File: config.mk
export PLATFORM = ihp-sg13g2
export DESIGN_NAME = pwm_gen
export DESIGN_NICKNAME = d
export VERILOG_FILES = /design/src/rtl/pwm_gen_pkg.sv /design/src/rtl/pwm_gen_counter.sv /design/src/rtl/pwm_gen.sv
export SDC_FILE = /design/constraint.sdc
export NUM_CORES = 1
export LEC_CHECK = 0
export ABC_CLOCK_PERIOD_IN_PS = 1230
export CAP_MARGIN = 20
export CORE_AREA = 18 18 81 84
export CTS_BUF_LIST = sg13g2_buf_8
export CTS_CLUSTER_SIZE = 8
export DETAILED_ROUTE_END_ITERATION = 8
export DIE_AREA = 0 0 99 102
export DONT_BUFFER_PORTS = 1
export SETUP_SLACK_MARGIN = 0.4
export SYNTH_ARGS = -nofsm -noshare
export SYNTH_HDL_FRONTEND = slang
export SYNTH_HIERARCHICAL = 1
export SYNTH_SLANG_ARGS = --single-unit
File: constraint.sdc
create_clock -name clk -period 1.23 [get_ports clk]
set_input_delay 0.0615 -clock clk [delete_from_list [all_inputs] [get_ports clk]]
set_output_delay 0.0615 -clock clk [all_outputs]
set_load 0.1 [all_outputs]
File: src/rtl/pwm_gen_pkg.sv
// Shared constants and helpers for the pwm_gen block.
package pwm_gen_pkg;

    // Default width of the duty code and period counter.
    localparam int PWM_WIDTH_DEFAULT = 4;

    // Number of clock cycles in one PWM period for a given counter width.
    function automatic int pwm_period(input int width);
        return 1 << width;
    endfunction

endpackage

File: src/rtl/pwm_gen_counter.sv
// Free-running wrapping period counter for pwm_gen.
// Exposes the value the counter will take on the next edge and a flag
// marking the last cycle of a period (the edge where it wraps to zero).
module pwm_gen_counter
    import pwm_gen_pkg::*;
#(
    parameter int WIDTH = PWM_WIDTH_DEFAULT
) (
    input  logic             clk,
    input  logic             rst,
    output logic [WIDTH-1:0] cnt_next,
    output logic             wrap
);

    localparam logic [WIDTH-1:0] CNT_MAX = WIDTH'(pwm_period(WIDTH) - 1);

    logic [WIDTH-1:0] cnt;

    // Increment modulo 2**WIDTH; the natural overflow provides the wrap.
    assign cnt_next = cnt + WIDTH'(1);
    assign wrap     = (cnt == CNT_MAX);

    // Counter register, cleared asynchronously so a period restarts at zero.
    always_ff @(posedge clk or posedge rst) begin
        if (rst) begin
            cnt <= '0;
        end else begin
            cnt <= cnt_next;
        end
    end

endmodule

File: src/rtl/pwm_gen.sv
// Fixed-period pulse-width modulator.
// The duty code x is latched only when the period counter wraps, so z is
// glitch-free within a period. z is registered and aligned with the counter.
// Optional feature: define PWM_GEN_SYNC_OUT_EN to add a registered
// period_start pulse that marks the first cycle of every period.
module pwm_gen
    import pwm_gen_pkg::*;
#(
    parameter int WIDTH = PWM_WIDTH_DEFAULT
) (
    input  logic             clk,
    input  logic             rst,
    input  logic [WIDTH-1:0] x,
    output logic             z
`ifdef PWM_GEN_SYNC_OUT_EN
    ,
    output logic             period_start
`endif
);

    logic [WIDTH-1:0] cnt_next;
    logic             wrap;
    logic [WIDTH-1:0] duty_q;
    logic [WIDTH-1:0] duty_next;

    pwm_gen_counter #(
        .WIDTH(WIDTH)
    ) u_counter (
        .clk      (clk),
        .rst      (rst),
        .cnt_next (cnt_next),
        .wrap     (wrap)
    );

    // A new duty code only takes effect on the edge that starts a period.
    assign duty_next = wrap ? x : duty_q;

    // Duty latch and output; z uses next-state values so it lines up with cnt.
    always_ff @(posedge clk or posedge rst) begin
        if (rst) begin
            duty_q <= '0;
            z      <= 1'b0;
        end else begin
            duty_q <= duty_next;
            z      <= (cnt_next < duty_next);
        end
    end

`ifdef PWM_GEN_SYNC_OUT_EN
    // One-cycle marker for the cycle where cnt is zero after a wrap.
    always_ff @(posedge clk or posedge rst) begin
        if (rst) begin
            period_start <= 1'b0;
        end else begin
            period_start <= wrap;
        end
    end
`endif

endmodule

# Word-level counts from Yosys, hierarchy flattened
# Index checks and enable logic that the tools add are counted.
# totals
reg_bits,9
inputBits,6
out_inout_bits,1
elab_cells,7
# op_classes
add_sub_neg,1
magnitude_cmp,1
n_eq_ne,1
mux,1
# op_table
op,n
adder 4 x 1 -> 4 bit (second input constant),1
== test 4 bit (second input constant),1
less-than comparator 4 bit,1
2-to-1 mux 4 bit,1

# Logic depth before layout (Yosys ltp)
# Gate-level depths: netlist (run 1).
# logic_depth
ltp_word,3
ltp_mapped,6
ltp_nobuf,6

# By module
# Netlist (run 1), hierarchy kept.
# by_module_without_submodules
module,n_inst,cells_each,area_per_inst_um2
pwm_gen,1,22,431.8
pwm_gen_counter,1,13,279.4

# Least setup slack after synthesis (run 1)
# No wires, ideal clock.
# synth_path
path_type,register -> register
from,register u_counter.cnt[0]
to,register z
setup_time_ns,0.119
t_arrival_ns,0.926
setup_slack_ns,0.185
stages_incl_launch_ff,7
n_path_buf,0
period_less_slack_ns,1.045
cell_sequence,dfrbpq_1 -> nand3_1 -> nor2_1 -> mux2_2 -> nor2_2 -> o21ai_1 -> a21o_1
# synth_between
elab_chain_len,3
elab_cells_between_ends,4
classes_between,1 x add/sub; 1 x order compare; 1 x eq/ne; 1 x mux
# synth_rtl
element,line_no,source
from (decl),pwm_gen_counter.sv:17,logic [WIDTH-1:0] cnt;
from (signal assigned),pwm_gen_counter.sv:28,cnt <= cnt_next;
== test 4 bit,pwm_gen_counter.sv:21,assign wrap = (cnt == CNT_MAX);
named net wrap,pwm_gen.sv:22,logic wrap;
2-to-1 mux 4 bit,pwm_gen.sv:36,assign duty_next = wrap ? x : duty_q;
named net duty_next[3],pwm_gen.sv:24,logic [WIDTH-1:0] duty_next;
less-than comparator 4 bit,pwm_gen.sv:45,z <= (cnt_next < duty_next);
to (signal assigned),pwm_gen.sv:45,
to (decl),pwm_gen.sv:14,output logic z
# The timed path passes the listed nets, and every way through them passes these cells.

# Worst setup path after layout (run 1)
# layout_path
from,register u_counter.cnt[0]
to,register z
# layout_between
elab_cells_between_ends,4
classes_between,1 x add/sub; 1 x order compare; 1 x eq/ne; 1 x mux
# layout_lines
element,line_no,source
adder 4 x 1 -> 4 bit,pwm_gen_counter.sv:20,assign cnt_next = cnt + WIDTH'(1);
named net cnt_next[3],pwm_gen.sv:21,logic [WIDTH-1:0] cnt_next;
less-than comparator 4 bit,pwm_gen.sv:45,
# The timed path passes the listed nets, and every way through them passes these cells.

==> results of run 1 <==
final timing paths:
path | startpoint | endpoint | depth (start not counted)
max | u_counter/cnt[0]$_DFF_PP0_ | z$_DFF_PP0_ | 9
min | x[1] | duty_q[1]$_DFF_PP0_ | 1
max reg2reg | u_counter/cnt[0]$_DFF_PP0_ | z$_DFF_PP0_ | 9
min reg2reg | duty_q[1]$_DFF_PP0_ | duty_q[1]$_DFF_PP0_ | 1
max in group asynchronous | rst | z$_DFF_PP0_ | 1
min in group asynchronous | rst | u_counter/cnt[1]$_DFF_PP0_ | 1
cell families after synthesis:
| kind of cell | after synthesis | share of synthesized area, % |
|---|---|---|
| DFF | 9 | 61.99 |
| and+or+nand+nor | 7 | 8.418 |
| muxes | 4 | 11.22 |
| xor gates and xnor gates | 3 | 6.122 |
| buffers and inverters | 7 | 5.357 |
| AOI/OAI and AO/OA | 5 | 6.888 |
stage by stage:
stage / worst slack [ns] / cell area [um2] / instances
3_3_place_gp: 0.1644 / 718.5 / 35
5_1_grt: 0.1128 / 852.8 / 47
4_1_cts: 0.2081 / 838.3 / 45
6_report: 0.2022 / 852.8 / 47
3_5_place_dp: 0.1531 / 718.5 / 35
2_1_floorplan: 0.2446 / 718.5 / 35
layer usage:
| metal | global-route usage [%] | vias up | share of wire [%] |
|---|---|---|---|
| Metal3 | 2.415 | 2 | 43 |
| Metal4 | 0 | 0 | 0.18 |
| Metal2 | 4.984 | 118 | 57 |
| Metal1 | - | 144 | - |
| Metal5 | 0 | - | 0 |
cells in the final DEF, fill, tap and decap left out:
cell type / count
dfrbpq_1: 7
mux2_2: 4
nand3_1: 2
o21ai_1: 1
nand2_1: 2
buf_8: 3
buf_1: 8
nor2_2: 2
a21o_1: 1
inv_1: 8
nand2b_1: 1
dfrbpq_2: 2
xor2_1: 1
xnor2_1: 2
a21oi_1: 3
what timing repair did:
action                     CTS  global route
setup buffers                6             2
pin swaps                    4             1
gates cloned                 0             0
setup endpoints to repair    5             5
resized for setup            0             0
sequential cells by signal, summed over array words and instances, names as in the netlist:
signal / cells
duty_q: 4
u_counter/cnt: 4
z: 1
cell type report:
type | count | area, um2 | share of cell area [%]
clock inverter | 1 | 5.443 | 0.6383
clock buffer | 3 | 70.76 | 8.298
multi-input combinational | 19 | 235.9 | 27.66
timing repair buffer | 8 | 58.06 | 6.809
inverter | 7 | 38.10 | 4.468
sequential | 9 | 444.5 | 52.13
power by group:
| group | internal [mW] | switching (mW) |
|---|---|---|
| clock | 0.182 | 0.0739 |
| combinational | 0.00671 | 0.00816 |
| sequential | 0.395 | 0.00587 |
| total | 0.583 | 0.0880 |
==> results.toml, run 1 <==
[status]
status = "finished, final reports clean"

[floorplan]
initial_core_util_pct = 17.74
die_h_um = 102
die_x_um = 99
n_tap_cell = 0
rows = 17
core_region_area_um2 = 4010
io_pins = 7
die_area_um2 = 10100

[synthesis]
synthesis.area_um2 = 711.2
synth_cells = 35
yosys.area.top_type = "dfrbpq_1"
synth_area_leaders = "dfrbpq_1, mux2_2, inv_1"
synth_ff_type = "dfrbpq_1"
yosys-top-cells-count = "dfrbpq_1, inv_1, mux2_2"
avgSynthCellArea_um2 = 20.32
yosysWarningCount = 4
synth_nets = 41
yosysUniqueCellTypes = 13
synth-seq-area-share_pct = 61.99
post-synth-top-count-cell = "dfrbpq_1"
synth-seq-cells = 9
synth_top_area_share_pct = 61.99

[routing]
dr.pass1.iters = 3
viasPerCell = 5.617
drc = 0
dr_total_vias = 264
postRouteAntennaNets = 0
dr_wl_metal4_um = 2
drtIter0Drc = 20
wl_per_cell_um = 23.51
wirelength_um = 1105
route.metal3.wl_um = 470
metal2Wirelength_um = 633

[worst_setup_path]
crit_fanout = 2
crit_top_cell = "buf_1"
cp-end-kind = "register"
crit_path_start_kind = "register"
r2r_slack_ns = 0.20
cp_num_buf_inv = 4
worst_ep_required_time_ns = 1.24
cp.arrival_ns = 1.04
slowest_delay_ns = 0.18
path_delay_family = "buffers and inverters"
crit_chain = "nand3_1 > buf_1 > buf_1 > buf_1 > xnor2_1 > inv_1 > nor2_2 > o21ai_1 > a21o_1"
worstSetupPathType = "reg -> reg"
cpMaxStageDelayCell = "dfrbpq_2"

[clock_tree]
clockBufferDepth = 2
clock_latency_ns = 0.12
clock_sinks = 9
path_clk_slew_ns = 0.02
cts_hold_buffers = 0
htreeDepth = 1
cts_tree = "built"
cts_buffers = 3
cts-root-buf = "buf_8"

[sta]
setup_viol_count_final = 0
maxSlewViolCount = 0
fmax_ghz = 0.9730
period_needed_ns = 1.028
final.period_utilization_pct = 83.56
hold_violations = 0
drv_fanout = 0
whs_ns = 0.09403
setup-tns-final_ns = 0
skew_ns = 0.0007121
slew_headroom_pct = 83.17
rsz0062_at_grt = "true"
worst_pin_slew_ns = 0.4219

[global_route]
grt_pass1_vias = 250
grt_usage_pct = 1.783
grt_max_degree = 6
antenna_found_initial = 0
grt_pass1_wl_um = 1663
grt-ovfl-total = 0

[place]
place.gp.congestion = 0.4398
dp_hpwl_um = 795.8
io_buffers = 0

[layout]
fin_util_pct = 21.27
drive_gt1_share_pct = 23.40
diodes = 0
syn_to_final_growth_pct = 19.90
num-fill-cells = 287
nets = 54

[pwr]
leakagePower_nw = 200.7
max-vdd-ir-drop_v = 0.0006274
power.total_mw = 0.6717
power.density_nw_per_um2 = 787.6

[run]
maxCapViolCount = 0

[worst_hold_path]
hold_path.class = "in -> reg"
No activity file was read; power rests on OpenSTA's default activity.
==> inputs of run 2 (changes only) <==
--- a/config.mk
+++ b/config.mk
@@ -5,7 +5,7 @@
 export SDC_FILE = /design/constraint.sdc
 export NUM_CORES = 1
 export LEC_CHECK = 0
-export ABC_CLOCK_PERIOD_IN_PS = 1230
+export ABC_CLOCK_PERIOD_IN_PS = 1000
 export CAP_MARGIN = 20
 export CORE_AREA = 18 18 81 84
 export CTS_BUF_LIST = sg13g2_buf_8
==> constraint.sdc (replaced) <==
create_clock -name clk -period 1 [get_ports clk]
set_input_delay 0.05 -clock clk [delete_from_list [all_inputs] [get_ports clk]]
set_output_delay 0.05 -clock clk [all_outputs]
set_load 0.1 [all_outputs]
==> run 2 against run 1 <==
Effect of this change: the flow now finishes with violations (setup timing); sequential power grew 23%; core utilization grew 0.18 points; clock skew grew 0.00090 ns; routed wire length grew 1.0%; hold slack lost 0.0063 ns; critical path type unchanged.
==> results.toml, run 2 (synthesized netlist as in run 1, its figures left out) <==
[status]
status = "finished, violations left"
violations = "setup timing"

[floorplan]
die_x_um = 99
die_area_um2 = 10100
rows = 17
n_tap_cell = 0
die_h_um = 102
io_pins = 7
initial_core_util_pct = 17.74
core_region_area_um2 = 4010

[layout]
drive_gt1_share_pct = 40.00
final_cell_mix = "inv_1, dfrbpq_1, mux2_2"
final_common_cell = "inv_1"
top_regs = "duty_q (4), u_counter/cnt (4), z (1)"
syn_to_final_growth_pct = 20.92
diodes = 0
nets = 52

[worst_setup_path]
r2r-start = "u_counter/cnt[2]$_DFF_PP0_"
crit_fanout = 4
reg2regPathDepth = 6
reg2reg_to = "z$_DFF_PP0_"
worst_ep_required_time_ns = 1.00
cp-end-kind = "register"
worstSetupPathType = "reg -> reg"
crit_path_start_kind = "register"
r2r_slack_ns = -0.05
cp.arrival_ns = 1.05

[pwr]
clkPwrFrac_pct = 37.9
internal-power_mw = 0.7189
power_switching_mw = 0.1086
p_seq_share_pct = 59.7
p_comb_share_pct = 2.4
swShare_pct = 13.12
leakagePower_nw = 201.4
max-vdd-ir-drop_v = 0.0008730
power.total_mw = 0.8276
power.density_nw_per_um2 = 962.3

[sta]
setup-tns-final_ns = -0.04747
hold_violations = 0
fmax_ghz = 0.9547
slew_headroom_pct = 91.35
setup_viol_count_final = 1
final.period_utilization_pct = 104.7
skew_ns = 0.001615
post-route-worst-setup-slack_ns = -0.04747
maxSlewViolCount = 0
rsz0062_at_grt = "true"
worst_pin_slew_ns = 0.2170
period_needed_ns = 1.047
drv_fanout = 0

[routing]
drtIter0Drc = 42
drc = 0
wirelength_um = 1116
wl_per_cell_um = 24.80
dr.pass1.iters = 4
dr_total_vias = 264
postRouteAntennaNets = 0
viasPerCell = 5.867

[worst_hold_path]
hold_path.class = "in -> reg"
hold_depth = 1
min_to = "duty_q[2]$_DFF_PP0_"
min-delay-start = "x[2]"

[clock_tree]
path_clk_slew_ns = 0.02
clockBufferDepth = 2
cts_buffers = 3
cts_hold_buffers = 0
cts-root-buf = "buf_8"
clock_sinks = 9
cts_tree = "built"
htreeDepth = 1
clock_latency_ns = 0.12

[place]
pre_cts_slack_ns = -0.05724
place.gp.congestion = 0.4405
io_buffers = 0
dp_hpwl_um = 870.1

[global_route]
grt_pass1_vias = 261
grt-ovfl-total = 0
grt_usage_pct = 1.763
antenna_found_initial = 0
grt_max_degree = 6
grt_pass1_wl_um = 1720

[run]
maxCapViolCount = 0
-- run 2: cell types whose count changed in the layout (fill, tap and decap cells not counted) --
cell / delta
nand2_2: +1
buf_2: +3
dfrbpq_1: -1
a21oi_1: -2
dfrbpq_2: +1
nand2_1: -1
buf_1: -5
a21oi_2: +2
-- run 2: power groups by stage --
stage                     registers (mW)  logic (mW)  clock network (mW)
after floorplan                    0.495      0.0155                   0
after global placement             0.496      0.0173                   0
after detailed placement           0.496      0.0186                   0
after CTS                          0.494      0.0197               0.322
after global routing               0.495      0.0219               0.337
final                              0.494      0.0201               0.313
-- run 2: routing by layer --
| layer | track usage [%] | up-vias | wire length [um] |
|---|---|---|---|
| Metal5 | 0 | - | 0 |
| Metal1 | - | 137 | - |
| Metal2 | 4.607 | 113 | 568 |
| Metal4 | 0.1881 | 0 | 77 |
| Metal3 | 2.490 | 14 | 470 |
-- run 2: timing repair --
item,in CTS,in global routing
endpoints found under the setup margin,8,8
pin swaps,5,1
resized for setup,3,4
setup buffers,1,1
-- run 2: worst max-delay path: stages, from the launching register on --
cell and delay (ns):
dfrbpq_1 0.18, nand3_1 0.12, nor2_2 0.15, mux2_2 0.23, nand3_1 0.06, a21oi_2 0.06
a21o_1 0.13
-- run 2: through the flow --
stage	hold WS [ns]	instances	util (%)	area [um2]
after CTS	0.08113	44	21.04	843.7
after global placement	0.2071	39	18.64	747.5
after floorplan	0.2025	35	-	718.5
after detailed placement	0.2086	39	18.64	747.5
final	0.08775	45	21.45	860.0
after global routing	0.08406	45	21.45	860.0
-- run 2: layout make-up --
class | count | area, um2
Clock buffer | 3 | 70.76
Clock inverter | 1 | 5.443
Fill cell | 281 | 3150
Inverter | 7 | 38.10
Multi-Input combinational cell | 19 | 250.4
Sequential cell | 9 | 446.3
Timing Repair Buffer | 6 | 48.99
-- run 2: worst max-delay path by stage --
stage / from / end / slack [ns]
2_1_floorplan: u_counter/cnt[0]$_DFF_PP0_ / z$_DFF_PP0_ / 0.01
3_3_place_gp: u_counter/cnt[1]$_DFF_PP0_ / z$_DFF_PP0_ / -0.03
3_5_place_dp: u_counter/cnt[1]$_DFF_PP0_ / z$_DFF_PP0_ / -0.06
4_1_cts: u_counter/cnt[0]$_DFF_PP0_ / z$_DFF_PP0_ / -0.04
5_1_grt: u_counter/cnt[0]$_DFF_PP0_ / z$_DFF_PP0_ / -0.16
6_report: u_counter/cnt[2]$_DFF_PP0_ / z$_DFF_PP0_ / -0.05
